[src/rtl/sao_eo_stat_accum_pkg.sv]
// Shared types and helpers for the SAO edge-offset statistics collector.
package sao_eo_stat_accum_pkg;

   localparam int BIT_DEPTH_DEF     = 8;
   localparam int DIFF_CLIP_BIT_DEF = 4;

   typedef logic [BIT_DEPTH_DEF-1:0]            sample_t;
   typedef logic signed [DIFF_CLIP_BIT_DEF:0]   diff_t;
   typedef logic signed [1:0]                   sgn_t;

   typedef enum logic [2:0] {
      CAT_NONE = 3'd0,
      CAT1     = 3'd1,
      CAT2     = 3'd2,
      CAT3     = 3'd3,
      CAT4     = 3'd4
   } sao_cat_e;

   typedef enum logic [1:0] {
      ST_IDLE  = 2'd0,
      ST_RUN   = 2'd1,
      ST_DRAIN = 2'd2,
      ST_OUT   = 2'd3
   } sao_state_e;

   // Edge class from the two neighbour signs: valley -> CAT1 ... peak -> CAT4.
   function automatic sao_cat_e sao_eo_cat(input sgn_t s_a, input sgn_t s_b);
      logic signed [2:0] e;
      e = {s_a[1], s_a} + {s_b[1], s_b};
      case (e)
         3'b110:  return CAT1;
         3'b111:  return CAT2;
         3'b001:  return CAT3;
         3'b010:  return CAT4;
         default: return CAT_NONE;
      endcase
   endfunction

endpackage

[src/rtl/sao_eo_stat_accum_if.sv]
// Beat input and statistics output bundle of the SAO EO statistics collector.
interface sao_eo_stat_accum_if #(
   parameter int BIT_DEPTH = 8,
   parameter int N_PIX     = 4,
   parameter int SUM_W     = 18,
   parameter int CNT_W     = 13
);
   logic                       start;
   logic [1:0]                 eo_class;
   logic                       in_valid;
   logic                       in_ready;
   logic                       in_last;
   logic [N_PIX-1:0]           in_mask;
   logic [N_PIX*BIT_DEPTH-1:0] rec_m;
   logic [N_PIX*BIT_DEPTH-1:0] rec_a;
   logic [N_PIX*BIT_DEPTH-1:0] rec_b;
   logic [N_PIX*BIT_DEPTH-1:0] org_m;
   logic                       out_valid;
   logic                       out_ready;
   logic [1:0]                 out_class;
   logic [4*SUM_W-1:0]         out_sum;
   logic [4*CNT_W-1:0]         out_cnt;
   logic                       busy;

   modport master (
      output start, eo_class, in_valid, in_last, in_mask, rec_m, rec_a, rec_b, org_m, out_ready,
      input  in_ready, out_valid, out_class, out_sum, out_cnt, busy
   );

   modport slave (
      input  start, eo_class, in_valid, in_last, in_mask, rec_m, rec_a, rec_b, org_m, out_ready,
      output in_ready, out_valid, out_class, out_sum, out_cnt, busy
   );
endinterface

[src/rtl/sao_eo_stat_accum_classify.sv]
// One combinational lane: neighbour signs, EO category and clipped org-rec diff.
module sao_eo_classify
   import sao_eo_stat_accum_pkg::*;
#(
   parameter int BIT_DEPTH = BIT_DEPTH_DEF,
   parameter int DCB       = DIFF_CLIP_BIT_DEF
) (
   input  logic [BIT_DEPTH-1:0] i_rec_m,
   input  logic [BIT_DEPTH-1:0] i_rec_a,
   input  logic [BIT_DEPTH-1:0] i_rec_b,
   input  logic [BIT_DEPTH-1:0] i_org_m,
   output sao_cat_e             o_cat,
   output logic signed [DCB:0]  o_diff
);
   localparam int HI_I = (1 << DCB) - 1;
   localparam logic signed [BIT_DEPTH:0] C_HI = HI_I[BIT_DEPTH:0];
   localparam logic signed [BIT_DEPTH:0] C_LO = ~C_HI;

   logic signed [BIT_DEPTH:0] w_da;
   logic signed [BIT_DEPTH:0] w_db;
   logic signed [BIT_DEPTH:0] w_diff;
   sgn_t                      w_sa;
   sgn_t                      w_sb;

   function automatic sgn_t f_sign(input logic signed [BIT_DEPTH:0] v);
      if (v == '0)          return 2'sb00;
      else if (v[BIT_DEPTH]) return 2'sb11;
      else                   return 2'sb01;
   endfunction

   // Signs, category and clip evaluated at bit_depth+1 signed.
   always_comb begin
      w_da   = $signed({1'b0, i_rec_m}) - $signed({1'b0, i_rec_a});
      w_db   = $signed({1'b0, i_rec_m}) - $signed({1'b0, i_rec_b});
      w_diff = $signed({1'b0, i_org_m}) - $signed({1'b0, i_rec_m});
      w_sa   = f_sign(w_da);
      w_sb   = f_sign(w_db);
      o_cat  = sao_eo_cat(w_sa, w_sb);
      if (w_diff > C_HI)      o_diff = C_HI[DCB:0];
      else if (w_diff < C_LO) o_diff = C_LO[DCB:0];
      else                    o_diff = w_diff[DCB:0];
   end
endmodule

[src/rtl/sao_eo_stat_accum.sv]
// SAO edge-offset statistics collector: per-category saturating diff sums and
// pixel counts over one CTB, two-stage pipeline behind a small block FSM.
module sao_eo_stat_accum
   import sao_eo_stat_accum_pkg::*;
#(
   parameter int BIT_DEPTH     = BIT_DEPTH_DEF,
   parameter int N_PIX         = 4,
   parameter int DIFF_CLIP_BIT = DIFF_CLIP_BIT_DEF,
   parameter int SUM_W         = 18,
   parameter int CNT_W         = 13
) (
   input logic                clk,
   input logic                rst_n,
   sao_eo_stat_accum_if.slave bus
);
   localparam int DCB   = DIFF_CLIP_BIT;
   localparam int S2_W  = DCB + 2 + $clog2(N_PIX);
   localparam int S2C_W = $clog2(N_PIX + 1);
   localparam int SX_W  = SUM_W + 1;
   localparam int CX_W  = CNT_W + 1;
   localparam logic signed [SUM_W-1:0] C_SUM_MAX = {1'b0, {(SUM_W-1){1'b1}}};
   localparam logic signed [SUM_W-1:0] C_SUM_MIN = {1'b1, {(SUM_W-1){1'b0}}};

   sao_state_e r_state;
   logic [1:0] r_drain;
   logic [1:0] r_class;
   logic       r_in_ready;
   logic       r_out_valid;
   logic       r_busy;

   sao_cat_e              w_cat  [N_PIX];
   logic signed [DCB:0]   w_diff [N_PIX];
   sao_cat_e              r_s1_cat  [N_PIX];
   logic signed [DCB:0]   r_s1_diff [N_PIX];
   logic [N_PIX-1:0]      r_s1_mask;
   logic signed [S2_W-1:0] w_s2_sum [4];
   logic [S2C_W-1:0]       w_s2_cnt [4];
   logic signed [S2_W-1:0] r_s2_sum [4];
   logic [S2C_W-1:0]       r_s2_cnt [4];
   logic signed [SUM_W-1:0] r_acc_sum [4];
   logic [CNT_W-1:0]        r_acc_cnt [4];
   logic signed [SX_W-1:0]  w_sum_ext [4];
   logic [CX_W-1:0]         w_cnt_ext [4];

   logic w_accept;
   logic w_start;
   assign w_accept = bus.in_valid & r_in_ready;
   assign w_start  = bus.start & (r_state == ST_IDLE);

   for (genvar g = 0; g < N_PIX; g++) begin : g_lane
      sao_eo_classify #(.BIT_DEPTH(BIT_DEPTH), .DCB(DCB)) u_cls (
         .i_rec_m (bus.rec_m[g*BIT_DEPTH +: BIT_DEPTH]),
         .i_rec_a (bus.rec_a[g*BIT_DEPTH +: BIT_DEPTH]),
         .i_rec_b (bus.rec_b[g*BIT_DEPTH +: BIT_DEPTH]),
         .i_org_m (bus.org_m[g*BIT_DEPTH +: BIT_DEPTH]),
         .o_cat   (w_cat[g]),
         .o_diff  (w_diff[g])
      );
   end

   // Block FSM; DRAIN waits out the two pipeline stages plus the final accumulate.
   always_ff @(posedge clk) begin
      if (!rst_n) begin
         r_state     <= ST_IDLE;
         r_drain     <= 2'd0;
         r_class     <= 2'd0;
         r_in_ready  <= 1'b0;
         r_out_valid <= 1'b0;
         r_busy      <= 1'b0;
      end else begin
         case (r_state)
            ST_IDLE: if (bus.start) begin
               r_state    <= ST_RUN;
               r_class    <= bus.eo_class;
               r_in_ready <= 1'b1;
               r_busy     <= 1'b1;
            end
            ST_RUN: if (w_accept && bus.in_last) begin
               r_state    <= ST_DRAIN;
               r_drain    <= 2'd0;
               r_in_ready <= 1'b0;
            end
            ST_DRAIN: if (r_drain == 2'd2) begin
               r_state     <= ST_OUT;
               r_out_valid <= 1'b1;
            end else begin
               r_drain <= r_drain + 2'd1;
            end
            ST_OUT: if (bus.out_ready) begin
               r_state     <= ST_IDLE;
               r_out_valid <= 1'b0;
               r_busy      <= 1'b0;
            end
            default: begin
               r_state     <= ST_IDLE;
               r_in_ready  <= 1'b0;
               r_out_valid <= 1'b0;
               r_busy      <= 1'b0;
            end
         endcase
      end
   end

   // S1: lane results; a zero mask doubles as the stage-valid.
   always_ff @(posedge clk) begin
      if (!rst_n) begin
         r_s1_mask <= '0;
         for (int l = 0; l < N_PIX; l++) begin
            r_s1_cat[l]  <= CAT_NONE;
            r_s1_diff[l] <= '0;
         end
      end else begin
         r_s1_mask <= w_accept ? bus.in_mask : '0;
         for (int l = 0; l < N_PIX; l++) begin
            r_s1_cat[l]  <= w_cat[l];
            r_s1_diff[l] <= w_diff[l];
         end
      end
   end

   // Per-category adder trees over the masked lanes.
   always_comb begin
      for (int k = 0; k < 4; k++) begin
         w_s2_sum[k] = '0;
         w_s2_cnt[k] = '0;
         for (int l = 0; l < N_PIX; l++) begin
            w_s2_sum[k] = w_s2_sum[k] + ((r_s1_mask[l] && r_s1_cat[l] == sao_cat_e'(3'(k + 1)))
                                         ? S2_W'(r_s1_diff[l]) : '0);
            w_s2_cnt[k] = w_s2_cnt[k] + S2C_W'(r_s1_mask[l] && r_s1_cat[l] == sao_cat_e'(3'(k + 1)));
         end
         w_sum_ext[k] = SX_W'(r_acc_sum[k]) + SX_W'(r_s2_sum[k]);
         w_cnt_ext[k] = {1'b0, r_acc_cnt[k]} + CX_W'(r_s2_cnt[k]);
      end
   end

   // S2 partial sums and the saturating block accumulators.
   always_ff @(posedge clk) begin
      if (!rst_n) begin
         for (int k = 0; k < 4; k++) begin
            r_s2_sum[k]  <= '0;
            r_s2_cnt[k]  <= '0;
            r_acc_sum[k] <= '0;
            r_acc_cnt[k] <= '0;
         end
      end else begin
         for (int k = 0; k < 4; k++) begin
            r_s2_sum[k] <= w_s2_sum[k];
            r_s2_cnt[k] <= w_s2_cnt[k];
            if (w_start) begin
               r_acc_sum[k] <= '0;
               r_acc_cnt[k] <= '0;
            end else begin
               if (w_sum_ext[k][SUM_W] != w_sum_ext[k][SUM_W-1])
                  r_acc_sum[k] <= w_sum_ext[k][SUM_W] ? C_SUM_MIN : C_SUM_MAX;
               else
                  r_acc_sum[k] <= w_sum_ext[k][SUM_W-1:0];
               r_acc_cnt[k] <= w_cnt_ext[k][CNT_W] ? '1 : w_cnt_ext[k][CNT_W-1:0];
            end
         end
      end
   end

   assign bus.in_ready  = r_in_ready;
   assign bus.out_valid = r_out_valid;
   assign bus.out_class = r_class;
   assign bus.busy      = r_busy;

   for (genvar k = 0; k < 4; k++) begin : g_out
      assign bus.out_sum[k*SUM_W +: SUM_W] = r_acc_sum[k];
      assign bus.out_cnt[k*CNT_W +: CNT_W] = r_acc_cnt[k];
   end
endmodule
[src/flat_wrapper.sv]
// flat-port wrapper written by rule: the top's interface ports become plain ports
module sao_eo_stat_accum_flat import sao_eo_stat_accum_pkg::*;
#(
   parameter int BIT_DEPTH     = BIT_DEPTH_DEF,
   parameter int N_PIX         = 4,
   parameter int DIFF_CLIP_BIT = DIFF_CLIP_BIT_DEF,
   parameter int SUM_W         = 18,
   parameter int CNT_W         = 13
)
  (clk, rst_n, bus_start, bus_eo_class, bus_in_valid, bus_in_last, bus_in_mask, bus_rec_m, bus_rec_a, bus_rec_b, bus_org_m, bus_out_ready, bus_in_ready, bus_out_valid, bus_out_class, bus_out_sum, bus_out_cnt, bus_busy);
  sao_eo_stat_accum_if #(.BIT_DEPTH(BIT_DEPTH), .N_PIX(N_PIX), .SUM_W(SUM_W), .CNT_W(CNT_W)) bus_i ();
  input logic clk;
  input logic rst_n;
  input wire logic [$bits(bus_i.start)-1:0] bus_start;
  input wire logic [$bits(bus_i.eo_class)-1:0] bus_eo_class;
  input wire logic [$bits(bus_i.in_valid)-1:0] bus_in_valid;
  input wire logic [$bits(bus_i.in_last)-1:0] bus_in_last;
  input wire logic [$bits(bus_i.in_mask)-1:0] bus_in_mask;
  input wire logic [$bits(bus_i.rec_m)-1:0] bus_rec_m;
  input wire logic [$bits(bus_i.rec_a)-1:0] bus_rec_a;
  input wire logic [$bits(bus_i.rec_b)-1:0] bus_rec_b;
  input wire logic [$bits(bus_i.org_m)-1:0] bus_org_m;
  input wire logic [$bits(bus_i.out_ready)-1:0] bus_out_ready;
  output wire logic [$bits(bus_i.in_ready)-1:0] bus_in_ready;
  output wire logic [$bits(bus_i.out_valid)-1:0] bus_out_valid;
  output wire logic [$bits(bus_i.out_class)-1:0] bus_out_class;
  output wire logic [$bits(bus_i.out_sum)-1:0] bus_out_sum;
  output wire logic [$bits(bus_i.out_cnt)-1:0] bus_out_cnt;
  output wire logic [$bits(bus_i.busy)-1:0] bus_busy;
  assign bus_i.start = bus_start;
  assign bus_i.eo_class = bus_eo_class;
  assign bus_i.in_valid = bus_in_valid;
  assign bus_i.in_last = bus_in_last;
  assign bus_i.in_mask = bus_in_mask;
  assign bus_i.rec_m = bus_rec_m;
  assign bus_i.rec_a = bus_rec_a;
  assign bus_i.rec_b = bus_rec_b;
  assign bus_i.org_m = bus_org_m;
  assign bus_i.out_ready = bus_out_ready;
  assign bus_in_ready = bus_i.in_ready;
  assign bus_out_valid = bus_i.out_valid;
  assign bus_out_class = bus_i.out_class;
  assign bus_out_sum = bus_i.out_sum;
  assign bus_out_cnt = bus_i.out_cnt;
  assign bus_busy = bus_i.busy;
  sao_eo_stat_accum #(.BIT_DEPTH(BIT_DEPTH), .N_PIX(N_PIX), .DIFF_CLIP_BIT(DIFF_CLIP_BIT), .SUM_W(SUM_W), .CNT_W(CNT_W)) u_core (.clk(clk), .rst_n(rst_n), .bus(bus_i));
endmodule
[config.mk]
export PLATFORM = ihp-sg13g2
export DESIGN_NAME = sao_eo_stat_accum_flat
export DESIGN_NICKNAME = d
export VERILOG_FILES = /design/src/rtl/sao_eo_stat_accum_pkg.sv /design/src/rtl/sao_eo_stat_accum_if.sv /design/src/rtl/sao_eo_stat_accum_classify.sv /design/src/rtl/sao_eo_stat_accum.sv /design/src/flat_wrapper.sv
export SDC_FILE = /design/constraint.sdc
export NUM_CORES = 1
export LEC_CHECK = 0
export ABC_AREA = 1
export BUFFER_PORTS_ARGS = -buffer_cell sg13g2_buf_2
export CAP_MARGIN = 20
export CORE_MARGIN = 20
export CORE_UTILIZATION = 63
export DETAILED_ROUTE_END_ITERATION = 8
export PLACE_DENSITY = 0.95
export SYNTH_ARGS = -nofsm -noshare
export SYNTH_HDL_FRONTEND = slang
export SYNTH_HIERARCHICAL = 1
export SYNTH_SLANG_ARGS = --single-unit
[constraint.sdc]
create_clock -name clk -period 4.95 [get_ports clk]
set_input_delay 0.2475 -clock clk [delete_from_list [all_inputs] [get_ports clk]]
set_output_delay 0.2475 -clock clk [all_outputs]
set_load 0.05 [all_outputs]
==> reports/summary.json, run 1 <==
{
  "outcome": {
    "result_of_the_run": "finished, final reports clean"
  },
  "floorplan": {
    "top_level_ports": 269,
    "start_util_pct": 64.4,
    "rows": 55,
    "die_area_um2": 63500,
    "die-height_um": 252,
    "die_w_um": 252,
    "num_tap_cells": 0,
    "core_area_um2": 44000
  },
  "cts": {
    "cts-resized-gates": 0,
    "post_cts_hold_buffers": 0,
    "clkSlewWorstSetupHoldPaths_ns": 0.03,
    "numCtsBuffers": 32,
    "cts.root.buffer_cell": "sg13g2_buf_8",
    "ctsLongestPathBuffers": 3,
    "postCtsSetupBuffers": 0,
    "tritoncts": "built",
    "insertion_delay_to_the_later_sink_of_the_worst_skew_pair_ns": 0.30,
    "h-tree-depth": 2,
    "cts_num_sinks": 209
  },
  "min_path": {
    "min_from": "bus_in_mask[3]",
    "hold_path_depth": 2,
    "min-delay-path-class": "in -> reg",
    "hold_end": "u_core/r_s1_mask[3]$_SDFF_PN0_"
  },
  "setup_path": {
    "worstSetupStartpointType": "register",
    "r2r_end": "u_core/r_acc_sum[2][0]$_SDFF_PN0_",
    "data_required_critical_path_ns": 5.13,
    "cpMaxStageDelayCell": "sg13g2_nand4_1",
    "timing.critical_path.to_type": "register",
    "regToRegStartpoint": "u_core/r_acc_sum[2][0]$_SDFF_PN0_",
    "maximum_fanout_along_the_worst_path": 8,
    "logic_depth_of_the_worst_register_to_register_path": 22,
    "timing.critical_path.arrival_ns": 2.70,
    "cpPeakStageDelay_ns": 0.26,
    "worst_setup_path_startpoint": "u_core/r_acc_sum[2][0]$_SDFF_PN0_",
    "r2r_slack_ns": 2.43,
    "worstPathCellList": "nand2_2, o21ai_1, nand2_1, nand2_2, nand2_2, nand3_1, nand3_1, nand2_2, nand4_1, nand2_1, nand3_1, nand2_2, nand3_1, nand2_1, nand3_1, nand2_1, nand3_1, nand2_2, nand4_1, buf_1, buf_1, nand2_1",
    "criticalPathCategory": "reg -> reg"
  },
  "sta": {
    "setup_total_negative_slack_ns": 0,
    "min_period_ns": 2.52,
    "finClkSkew_ns": 0.00911,
    "post-route-period-util_pct": 51.0,
    "slew_viol_final": 0,
    "max-slew-margin-rel_pct": 80.7,
    "rsz_0062_raised_after_global_routing": "false",
    "achievable-frequency_mhz": 396,
    "timing.final.hold_violations": 0,
    "tightest_slew_ns": 0.483,
    "fanout_violations": 0,
    "setup_viol_count_final": 0
  },
  "place": {
    "port-buffer-count": 268,
    "place_hpwl_mm": 47.0,
    "gp_congestion": 0.636,
    "postPlaceCellArea_um2": 32100
  },
  "global_routing": {
    "grt_overflow_total": 0,
    "grt_util_all_layers_pct": 11.6,
    "antenna_violations_before_repair": 0,
    "grt_start_max_net_pins": 9,
    "wire_length_of_the_first_global_routing_pass_mm": 91.4,
    "grt_pass1_vias": 14517
  },
  "routing": {
    "number_of_detailed_route_iterations_in_the_first_pass": 4,
    "postRouteAntennaNets": 0,
    "remaining_drc_errors": 0,
    "drt_first_iter_violations": 798,
    "detailroute.via_count": 15076,
    "via_count_normalized_by_instance_count": 5.57,
    "postRouteWirelength_mm": 57.3,
    "drt-wirelength-per-cell_um": 21.1
  },
  "power_and_ir_drop": {
    "power_switching_w": 0.000772,
    "power.clock.fraction_pct": 33.9,
    "power.switching_fraction_pct": 18.5,
    "share_comb_of_total_power_pct": 9.7,
    "leakagePower_nw": 868,
    "share_seq_of_total_power_pct": 56.5,
    "power_density_nw_per_um2": 124,
    "cell_internal_pwr_w": 0.00340,
    "power.ir.vdd_worst_v": 0.00573
  },
  "layout": {
    "design_area_um2": 33500,
    "filler_cell_count": 1938,
    "ff_latch_area_um2": 10200,
    "layout-drive-gt1-share_pct": 17.0,
    "commonest_non_fill_non_tap_cells_in_the_layout": "sg13g2_nand2_1, sg13g2_buf_2, sg13g2_inv_1",
    "num_antenna_cells": 0,
    "finish.net_count": 2848,
    "area_of_the_multi_input_gates_um2": 16000,
    "layout_commonest_cell": "sg13g2_nand2_1",
    "syn_to_final_growth_pct": 18.4
  },
  "yosys": {
    "cell_taking_the_most_area_after_synthesis": "sg13g2_dfrbpq_1",
    "post_synth_instance_area_um2": 28300,
    "synth-seq-cells": 209,
    "synth.area.top_cells": "sg13g2_dfrbpq_1, sg13g2_nand2_1, sg13g2_xor2_1, sg13g2_xnor2_1, sg13g2_inv_1",
    "syn-mean-instance-area_um2": 12.9,
    "ys_dominant_reg_cell": "sg13g2_dfrbpq_1",
    "synthCells": 2194,
    "yosysSeqAreaShare_pct": 36.2,
    "synth.yosys.warnings": 8,
    "post-synth-top-area-fraction_pct": 36.2,
    "count_of_cell_types_in_the_netlist": 35
  },
  "run": {
    "maxCapViolCount": 0
  }
}
[logic make-up after synthesis]
logic type	synth area share [%]
AND/OR/NAND/NOR	31.9
flip-flops	36.2
other	0.0256
buffers and inverters	7.49
XOR/XNOR	14.9
AO/OA/AOI/OAI	9.54
[flip-flops by register name (all words and copies together), names as in the netlist]
register and count:
u_core/r_acc_cnt 52, u_core/bus.busy 1, u_core/r_acc_sum 72, u_core/r_s2_sum 28, u_core/r_state 2, u_core/bus.out_valid 1
u_core/r_s1_mask 4, u_core/r_s1_cat 12, u_core/r_s1_diff 20, u_core/bus.out_class 2, u_core/r_s2_cnt 12, u_core/bus.in_ready 1
u_core/r_drain 2
[critical path: cells and delay by family, from the launching register on]
kind,cells,cell delay [ns]
and+or+nand+nor,19,1.68
buffers and inverters,2,0.37
DFF,1,0.20
AOI/OAI and AO/OA,1,0.15
[power groups by stage]
stage / Combinational, W / Sequential [W] / Clock (W)
after global routing: 0.000448 / 0.00236 / 0.00148
after global placement: 0.000379 / 0.00237 / 0
final: 0.000403 / 0.00236 / 0.00141
after CTS: 0.000396 / 0.00236 / 0.00143
after floorplan: 0.000260 / 0.00238 / 0
after detailed placement: 0.000395 / 0.00238 / 0
[metrics by stage]
stage	utilization (%)	setup WS, ns	total power [W]	hold WS (ns)	std cells
floorplan	-	2.84	0.00264	0.272	2402
global route	76.2	2.19	0.00429	0.0738	2709
detailed placement	73.0	2.52	0.00277	0.287	2674
finish	76.2	2.43	0.00417	0.106	2709
global placement	73.0	2.70	0.00275	0.277	2674
CTS	76.2	2.49	0.00418	0.0825	2709
[cell usage after synthesis, types with 13 or more instances]
master and count:
sg13g2_nand2_1 510, sg13g2_inv_1 234, sg13g2_dfrbpq_1 209, sg13g2_xor2_1 170, sg13g2_nor2_1 151, sg13g2_o21ai_1 128
sg13g2_xnor2_1 121, sg13g2_nand3_1 110, sg13g2_a21oi_1 100, sg13g2_nand2_2 87, sg13g2_nor2b_1 56, sg13g2_nand2b_1 47
sg13g2_a22oi_1 37, sg13g2_and2_1 29, sg13g2_buf_1 26, sg13g2_nor3_1 25, sg13g2_nor2_2 22, sg13g2_nand4_1 21
sg13g2_inv_2 19, sg13g2_buf_4 14, sg13g2_inv_4 13
[routing by layer]
metal   wire [um]  track usage, %
Metal2      30400            30.2
Metal3      23800            17.4
Metal4       2990           0.211
Metal5         56               0
[how the worst max path moves through the flow]
stage                                              endpoint  slack, ns  cells after the start
after floorplan           u_core/r_acc_sum[0][8]$_SDFF_PN0_       2.84                     25
after global placement    u_core/r_acc_sum[2][7]$_SDFF_PN0_       2.70                     22
after detailed placement  u_core/r_acc_sum[2][5]$_SDFF_PN0_       2.52                     22
after CTS                    u_core/r_acc_sum[3][2]$_DFF_P_       2.49                     24
after global routing      u_core/r_acc_sum[2][5]$_SDFF_PN0_       2.19                     22
final                     u_core/r_acc_sum[2][0]$_SDFF_PN0_       2.43                     22
[final cells by class]
cell class                      count  share of cell area, %
Sequential cell                   209                   30.5
Inverter                          266                   4.63
Multi-Input combinational cell   1665                   47.6
Timing Repair Buffer              325                   8.48
Clock inverter                      1                 0.0162
Clock buffer                       34                   4.27
Tie cell                          209                   4.52
Power figures use the tool's default switching activity.
==> inputs of run 2 (changes only) <==
- CORE_UTILIZATION: 63 -> 53
- PLACE_DENSITY: 0.95 -> 0.87
- clock period: 4.95 -> 2 ns (I/O delays scaled with it)
==> run 2 against run 1 <==
The run now ends with setup timing unresolved. Global-route usage is 0.27 points lower. Critical path depth is 7 higher. Power grew to 2.5 times the previous value. Non-clock buffer count is 417 higher. Die area is 16% higher. Clock power is 150% higher.
==> reports/summary.json, run 2 (synthesis results as in run 1) <==
{
  "sta": {
    "setup_viol_count_final": {"value": 93, "change": "+93"},
    "achievable-frequency": {"value": 398, "unit": "MHz", "change": "+0.36%"},
    "tightest_slew": {"value": 0.336, "unit": "ns", "change": "-0.147 ns"},
    "min_period": {"value": 2.51, "unit": "ns", "change": "-0.00907 ns"},
    "setup_total_negative_slack": {"value": -16.98, "unit": "ns", "change": "-16.98 ns"},
    "post-route-period-util": {"value": 126, "unit": "%", "change": "+75 points"},
    "fanout_violations": {"value": 0, "change": "unchanged"},
    "finClkSkew": {"value": 0.0170, "unit": "ns", "change": "+0.00794 ns"},
    "max-slew-margin-rel": {"value": 86.6, "unit": "%", "change": "+5.8 points"},
    "slew_viol_final": {"value": 0, "change": "unchanged"},
    "post-route-worst-setup-slack": {"value": -0.515, "unit": "ns", "change": "-2.94 ns"},
    "rsz_0062_raised_after_global_routing": "true",
    "timing.final.hold_violations": {"value": 0, "change": "unchanged"}
  },
  "setup_path": {
    "r2r_slack": {"value": -0.51, "unit": "ns", "change": "-2.94 ns"},
    "timing.critical_path.to_type": "register",
    "logic_depth_of_the_worst_register_to_register_path": {"value": 29, "change": "+32%"},
    "critical-path-top-cell-by-count": "sg13g2_buf_1",
    "timing.critical_path.arrival": {"value": 2.70, "unit": "ns", "change": "about the same"},
    "worst_setup_path_startpoint": "u_core/r_acc_sum[3][0]$_DFF_P_",
    "cpPeakStageDelay": {"value": 0.19, "unit": "ns", "change": "-0.07 ns"},
    "worstSetupStartpointType": "register",
    "cpMaxStageDelayCell": "sg13g2_dfrbpq_2",
    "worstSetupEndpoint": "u_core/r_acc_sum[3][3]$_DFF_P_",
    "data_required_critical_path": {"value": 2.19, "unit": "ns", "change": "-2.94 ns"},
    "regToRegStartpoint": "u_core/r_acc_sum[3][0]$_DFF_P_",
    "criticalPathCategory": "reg -> reg",
    "maximum_fanout_along_the_worst_path": {"value": 2, "change": "-6"},
    "r2r_end": "u_core/r_acc_sum[3][3]$_DFF_P_"
  },
  "outcome": {
    "failed_checks": "setup timing",
    "result_of_the_run": "finished, violations left"
  },
  "power_and_ir_drop": {
    "power_density": {"value": 276, "unit": "nW/um2", "change": "+120%"},
    "report.power.total": {"value": 0.0104, "unit": "W", "change": "+150%"},
    "power.ir.vdd_worst": {"value": 0.0140, "unit": "V", "change": "+140%"},
    "leakagePower": {"value": 1190, "unit": "nW", "change": "+37%"}
  },
  "global_routing": {
    "grt_start_max_net_pins": {"value": 9, "change": "unchanged"},
    "grt_overflow_total": {"value": 0, "change": "unchanged"},
    "most_crowded_layer_after_global_routing": "Metal2",
    "grt_util_all_layers": {"value": 11.3, "unit": "%", "change": "-0.27 points"},
    "wire_length_of_the_first_global_routing_pass": {"value": 102, "unit": "mm", "change": "+11%"},
    "grt_pass1_vias": {"value": 15870, "change": "+9.3%"},
    "global_route.usage.metal4": {"value": 0.819, "unit": "%", "change": "+0.61 points"},
    "metal2_usage": {"value": 29.6, "unit": "%", "change": "-0.63 points"},
    "gr-usage-metal3": {"value": 16.4, "unit": "%", "change": "-0.99 points"},
    "antenna_violations_before_repair": {"value": 0, "change": "unchanged"}
  },
  "floorplan": {
    "top_level_ports": {"value": 269, "change": "unchanged"},
    "die-height": {"value": 271, "unit": "um", "change": "+7.6%"},
    "core_area": {"value": 52400, "unit": "um2", "change": "+19%"},
    "num_tap_cells": {"value": 0, "change": "unchanged"},
    "die_w": {"value": 271, "unit": "um", "change": "+7.6%"},
    "die_area": {"value": 73500, "unit": "um2", "change": "+16%"},
    "start_util": {"value": 54.1, "unit": "%", "change": "-10 points"},
    "rows": {"value": 60, "change": "+9.1%"}
  },
  "layout": {
    "final_util": {"value": 72.3, "unit": "%", "change": "-3.9 points"},
    "design_area": {"value": 37900, "unit": "um2", "change": "+13%"},
    "finish.net_count": {"value": 3265, "change": "+15%"},
    "stdcell_count": {"value": 3126, "change": "+15%"},
    "layout_commonest_cell": "sg13g2_buf_1",
    "layout-drive-gt1-share": {"value": 23.3, "unit": "%", "change": "+6.3 points"},
    "commonest_non_fill_non_tap_cells_in_the_layout": "sg13g2_buf_1, sg13g2_nand2_1, sg13g2_buf_2",
    "largest_register_ff_count": {"value": 72, "change": "unchanged"},
    "syn_to_final_growth_pct": 33.7,
    "num_antenna_cells": {"value": 0, "change": "unchanged"},
    "largest_registers_in_the_final_layout": "u_core/r_acc_sum: 72 flops, u_core/r_acc_cnt: 52 flops, u_core/r_s2_sum: 28 flops",
    "most_flops_register": "u_core/r_acc_sum",
    "filler_cell_count": {"value": 2313, "change": "+19%"}
  },
  "routing": {
    "number_of_detailed_route_iterations_in_the_first_pass": {"value": 5, "change": "+1"},
    "postRouteAntennaNets": {"value": 0, "change": "unchanged"},
    "remaining_drc_errors": {"value": 0, "change": "unchanged"},
    "postRouteWirelength": {"value": 72.1, "unit": "mm", "change": "+26%"},
    "via_count_normalized_by_instance_count": {"value": 5.65, "change": "+1.5%"},
    "metal2Wirelength": {"value": 37.3, "unit": "mm", "change": "+23%"},
    "dr_wl_metal4": {"value": 6.73, "unit": "mm", "change": "+120%"},
    "detailroute.via_count": {"value": 17654, "change": "+17%"},
    "drt-wirelength-per-cell": {"value": 23.1, "unit": "um", "change": "+9.1%"},
    "drt_first_iter_violations": {"value": 1341, "change": "+68%"},
    "metal3_wirelength": {"value": 28.0, "unit": "mm", "change": "+18%"}
  },
  "cts": {
    "numCtsBuffers": {"value": 32, "change": "unchanged"},
    "ctsLongestPathBuffers": {"value": 3, "change": "unchanged"},
    "tritoncts": "built",
    "h-tree-depth": {"value": 2, "change": "unchanged"},
    "cts_num_sinks": {"value": 209, "change": "unchanged"},
    "clkSlewWorstSetupHoldPaths": {"value": 0.03, "unit": "ns", "change": "about the same"},
    "insertion_delay_to_the_later_sink_of_the_worst_skew_pair": {"value": 0.31, "unit": "ns", "change": "about the same"},
    "cts.root.buffer_cell": "sg13g2_buf_8"
  },
  "place": {
    "place_hpwl": {"value": 48.3, "unit": "mm", "change": "+2.8%"},
    "port-buffer-count": {"value": 268, "change": "unchanged"},
    "placed_cells": {"value": 2735, "change": "+2.3%"},
    "postPlaceCellArea": {"value": 32700, "unit": "um2", "change": "+1.8%"},
    "gp_congestion": {"value": 0.632, "change": "-0.60%"}
  },
  "run": {
    "maxCapViolCount": {"value": 0, "change": "unchanged"}
  },
  "min_path": {
    "min-delay-path-class": "in -> reg"
  }
}
==> run 2: how the worst min path moves through the flow <==
stage	slack [ns]	endpoint	depth (start not counted)	start
after floorplan	0.19	u_core/r_s1_mask[0]$_SDFF_PN0_	1	bus_in_mask[0]
after global placement	0.26	u_core/r_s1_mask[1]$_SDFF_PN0_	2	bus_in_mask[1]
after detailed placement	0.26	u_core/r_s1_mask[3]$_SDFF_PN0_	2	bus_in_mask[3]
after CTS	0.05	u_core/bus.out_valid$_SDFFE_PN0P_	4	bus_out_ready
after global routing	0.07	u_core/bus.out_valid$_SDFFE_PN0P_	4	bus_out_ready
final	0.08	u_core/r_s1_mask[1]$_SDFF_PN0_	3	bus_in_valid
==> run 2: metrics by stage <==
stage,setup slack (ns),hold WS (ns)
3_3_place_gp,0.00212,0.261
5_1_grt,-0.704,0.0652
4_1_cts,-0.0386,0.0534
3_5_place_dp,-0.129,0.258
2_1_floorplan,0.000969,0.190
6_report,-0.515,0.0807
==> run 2: what timing repair did <==
item,in CTS,in global routing
hold buffers,7,0
hold endpoints to repair,6,0
pin swaps,49,114
endpoints found under the setup margin,93,133
gates resized for setup,71,186
setup buffers,203,173
==> run 2: worst max-delay path: cells and delay by family, from the launching register on <==
kind | cells | cell delay [ns]
buf+inv | 22 | 1.52
simple gates | 5 | 0.43
flops | 1 | 0.19
compound gates | 1 | 0.15
xor+xnor | 1 | 0.11
==> run 2: cell type report <==
class	instances	area [um2]	area share, %
Sequential cell	209	10300	27.2
Multi-Input combinational cell	1665	16700	44.0
Clock buffer	34	1430	3.78
Timing Repair Buffer	742	6390	16.9
Inverter	266	1580	4.18
Tie cell	209	1520	4.00
Clock inverter	1	5.44	0.0144
==> run 2: power by group <==
group / internal, W / total, W / switching [W]
Sequential: 0.00579 / 0.00585 / 0.0000591
Combinational: 0.000398 / 0.00108 / 0.000681
Clock: 0.00228 / 0.00352 / 0.00124
Total: 0.00846 / 0.0104 / 0.00198
==> run 2: per-layer routing <==
layer	up-vias	part of all wire [%]
Metal2	7945	52
Metal1	8714	-
Metal4	6	9.3
Metal3	989	39
Metal5	-	0.019
==> inputs of run 3 (changes only) <==
- CORE_MARGIN: 20 -> 24
==> run 3 against run 2 <==
The flow still finishes with violations (setup timing). Sequential share of layout area is 0.60 points higher. Sequential power about the same. Core utilization is 1.5 points lower. Clock power hardly changed. Worst setup slack improved by 0.30 ns. Critical path type unchanged.
==> reports/summary.json, run 3 (synthesis results as in run 1) <==
{
  "cts": {
    "tritoncts": "built",
    "cts.root.buffer_cell": "sg13g2_buf_8",
    "cts_num_sinks": {"value": 209, "change": "unchanged"},
    "insertion_delay_to_the_later_sink_of_the_worst_skew_pair": {"value": 0.31, "unit": "ns", "change": "about the same"},
    "clkSlewWorstSetupHoldPaths": {"value": 0.03, "unit": "ns", "change": "about the same"},
    "h-tree-depth": {"value": 2, "change": "unchanged"},
    "ctsLongestPathBuffers": {"value": 3, "change": "unchanged"},
    "numCtsBuffers": {"value": 32, "change": "unchanged"}
  },
  "place": {
    "gp_congestion": {"value": 0.596, "change": "-5.6%"},
    "port-buffer-count": {"value": 268, "change": "unchanged"},
    "placed_cells": {"value": 2735, "change": "unchanged"},
    "place_hpwl": {"value": 48.9, "unit": "mm", "change": "+1.3%"}
  },
  "sta": {
    "fanout_violations": {"value": 0, "change": "unchanged"},
    "setup_total_negative_slack": {"value": -5.26, "unit": "ns", "change": "+11.72 ns"},
    "tightest_slew": {"value": 0.334, "unit": "ns", "change": "-0.00256 ns"},
    "finClkSkew": {"value": 0.0101, "unit": "ns", "change": "-0.00698 ns"},
    "min_period": {"value": 2.22, "unit": "ns", "change": "-0.298 ns"},
    "achievable-frequency": {"value": 451, "unit": "MHz", "change": "+13%"},
    "slew_viol_final": {"value": 0, "change": "unchanged"},
    "rsz_0062_raised_after_global_routing": "true",
    "post-route-period-util": {"value": 111, "unit": "%", "change": "-15 points"},
    "post-route-worst-setup-slack": {"value": -0.217, "unit": "ns", "change": "+0.298 ns"},
    "timing.final.hold_violations": {"value": 0, "change": "unchanged"},
    "max-slew-margin-rel": {"value": 86.7, "unit": "%", "change": "+0.10 points"},
    "setup_viol_count_final": {"value": 72, "change": "-23%"}
  },
  "global_routing": {
    "grt_pass1_vias": {"value": 15287, "change": "-3.7%"},
    "grt_util_all_layers": {"value": 10.0, "unit": "%", "change": "-1.3 points"},
    "grt_start_max_net_pins": {"value": 9, "change": "unchanged"},
    "antenna_violations_before_repair": {"value": 0, "change": "unchanged"},
    "grt_overflow_total": {"value": 0, "change": "unchanged"},
    "wire_length_of_the_first_global_routing_pass": {"value": 95.9, "unit": "mm", "change": "-5.5%"}
  },
  "setup_path": {
    "cpMaxStageDelayCell": "sg13g2_dfrbpq_1",
    "maximum_fanout_along_the_worst_path": {"value": 5, "change": "+3"},
    "worstPathCellList": "nor2b_2, nand2_2, nor2_2, inv_4, buf_1, nor2b_1, xor2_1, xor2_1, xor2_1, xnor2_1, xor2_1, nand2_2, nand2_2, nand2_2, nand2_2, a221oi_1, nor2_1, nor2_1",
    "r2r_end": "u_core/r_s2_sum[2][7]$_SDFF_PN0_",
    "timing.critical_path.arrival": {"value": 2.39, "unit": "ns", "change": "-0.31 ns"},
    "cpPeakStageDelay": {"value": 0.18, "unit": "ns", "change": "about the same"},
    "critical-path-top-cell-by-count": "sg13g2_nand2_2",
    "critical_path.top_delay_family": "XOR/XNOR gates",
    "regToRegStartpoint": "u_core/r_s1_mask[0]$_SDFF_PN0_",
    "data_required_critical_path": {"value": 2.17, "unit": "ns", "change": "-0.02 ns"},
    "worstSetupStartpointType": "register",
    "timing.critical_path.to_type": "register",
    "r2r_slack": {"value": -0.22, "unit": "ns", "change": "+0.30 ns"},
    "criticalPathCategory": "reg -> reg",
    "logic_depth_of_the_worst_register_to_register_path": {"value": 18, "change": "-38%"},
    "path_buf_inv": {"value": 2, "change": "-91%"}
  },
  "outcome": {
    "result_of_the_run": "finished, violations left",
    "failed_checks": "setup timing"
  },
  "layout": {
    "stdcell_count": {"value": 3018, "change": "-3.5%"},
    "num_antenna_cells": {"value": 0, "change": "unchanged"},
    "most_flops_register": "u_core/r_acc_sum",
    "layout-drive-gt1-share": {"value": 24.0, "unit": "%", "change": "+0.70 points"},
    "ff_latch_area": {"value": 10300, "unit": "um2", "change": "about the same"},
    "largest_registers_in_the_final_layout": "u_core/r_acc_sum: 72 flops, u_core/r_acc_cnt: 52 flops, u_core/r_s2_sum: 28 flops",
    "layout_commonest_cell": "sg13g2_nand2_1",
    "largest_register_ff_count": {"value": 72, "change": "unchanged"},
    "area_of_the_multi_input_gates": {"value": 16700, "unit": "um2", "change": "about the same"},
    "commonest_non_fill_non_tap_cells_in_the_layout": "sg13g2_nand2_1, sg13g2_buf_1, sg13g2_buf_2",
    "syn_to_final_growth_pct": 30.9,
    "finish.net_count": {"value": 3157, "change": "-3.3%"},
    "filler_cell_count": {"value": 2363, "change": "+2.2%"}
  },
  "routing": {
    "dr_wl_metal4": {"value": 4.80, "unit": "mm", "change": "-29%"},
    "remaining_drc_errors": {"value": 0, "change": "unchanged"},
    "drt_first_iter_violations": {"value": 1023, "change": "-24%"},
    "drt-wirelength-per-cell": {"value": 22.0, "unit": "um", "change": "-4.6%"},
    "detailroute.via_count": {"value": 16783, "change": "-4.9%"},
    "postRouteWirelength": {"value": 66.4, "unit": "mm", "change": "-7.9%"},
    "metal2Wirelength": {"value": 34.5, "unit": "mm", "change": "-7.6%"},
    "number_of_detailed_route_iterations_in_the_first_pass": {"value": 5, "change": "unchanged"},
    "route.top_layer_used": "Metal5",
    "postRouteAntennaNets": {"value": 0, "change": "unchanged"},
    "via_count_normalized_by_instance_count": {"value": 5.56, "change": "-1.5%"},
    "metal3_wirelength": {"value": 27.0, "unit": "mm", "change": "-3.5%"}
  },
  "power_and_ir_drop": {
    "power.ir.vdd_worst": {"value": 0.00710, "unit": "V", "change": "-49%"},
    "leakagePower": {"value": 1230, "unit": "nW", "change": "+3.7%"},
    "power_density": {"value": 281, "unit": "nW/um2", "change": "+1.8%"}
  },
  "run": {
    "maxCapViolCount": {"value": 0, "change": "unchanged"}
  },
  "floorplan": {
    "start_util": {"value": 54.1, "unit": "%", "change": "unchanged"},
    "num_tap_cells": {"value": 0, "change": "unchanged"},
    "die_w": {"value": 279, "unit": "um", "change": "+3.0%"},
    "rows": {"value": 60, "change": "unchanged"},
    "die-height": {"value": 279, "unit": "um", "change": "+3.0%"},
    "top_level_ports": {"value": 269, "change": "unchanged"},
    "core_area": {"value": 52400, "unit": "um2", "change": "unchanged"},
    "die_area": {"value": 77900, "unit": "um2", "change": "+6.0%"}
  },
  "min_path": {
    "hold_path_depth": {"value": 3, "change": "unchanged"},
    "min_from": "rst_n",
    "hold_end": "u_core/bus.out_class[0]$_SDFFE_PN0P_",
    "min-delay-path-class": "in -> reg"
  }
}
==> run 3: how the worst max path moves through the flow <==
stage,startpoint,to,slack (ns),depth (start not counted)
after detailed placement,u_core/r_s2_cnt[3][1]$_SDFF_PN0_,u_core/r_acc_cnt[3][2]$_SDFF_PN0_,-0.14,20
after floorplan,u_core/r_acc_sum[3][2]$_DFF_P_,u_core/r_acc_sum[3][10]$_DFF_P_,0.001,21
final,u_core/r_s1_mask[0]$_SDFF_PN0_,u_core/r_s2_sum[2][7]$_SDFF_PN0_,-0.22,18
after CTS,u_core/r_s1_mask[1]$_SDFF_PN0_,u_core/r_s2_sum[2][7]$_SDFF_PN0_,-0.03,19
after global routing,u_core/r_s2_sum[2][0]$_SDFF_PN0_,u_core/r_acc_sum[2][4]$_SDFF_PN0_,-0.36,22
after global placement,u_core/r_s1_mask[0]$_SDFF_PN0_,u_core/r_s2_sum[1][6]$_SDFF_PN0_,0.01,20
==> run 3: per-layer routing <==
layer	global-route usage, %	up-vias
Metal4	0.265	13
Metal3	15.4	842
Metal1	-	8505
Metal2	25.6	7423
Metal5	0	-
==> run 3: worst min-delay path, stage by stage <==
cell and delay (ns):
sg13g2_buf_2 0.10, sg13g2_o21ai_1 0.07, sg13g2_a21oi_1 0.04
==> run 3: area by class of cell <==
class,instances,area share [%]
multi-input cells,1665,44.9
flip-flops and latches,209,27.8
repair buffers,634,15.1
inverters,266,4.27
tie cells,209,4.09
clock buffers,34,3.87
clock inverters,1,0.0147
==> run 3: where the power goes <==
part | switching [W] | internal, W | total (W)
clock | 0.00123 | 0.00228 | 0.00350
sequential | 0.0000575 | 0.00579 | 0.00585
combinational | 0.000665 | 0.000395 | 0.00106
==> run 3: what timing repair did <==
action,CTS,global route
endpoints found under the hold margin,5,0
setup buffers,123,149
endpoints found under the setup margin,105,132
gates resized for setup,61,195
hold buffers,6,0
pin swaps,45,119
==> run 3: stage by stage <==
stage / power, W / hold WS, ns / worst slack, ns / util, % / area [um2]
after floorplan: 0.00654 / 0.190 / 0.000969 / - / 29900
after global placement: 0.00684 / 0.262 / 0.0115 / 62.5 / 32700
after detailed placement: 0.00688 / 0.259 / -0.144 / 62.5 / 32700
after CTS: 0.0104 / 0.000625 / -0.0313 / 67.5 / 35400
after global routing: 0.0107 / 0.0424 / -0.361 / 70.8 / 37100
final: 0.0104 / 0.0317 / -0.217 / 70.8 / 37100
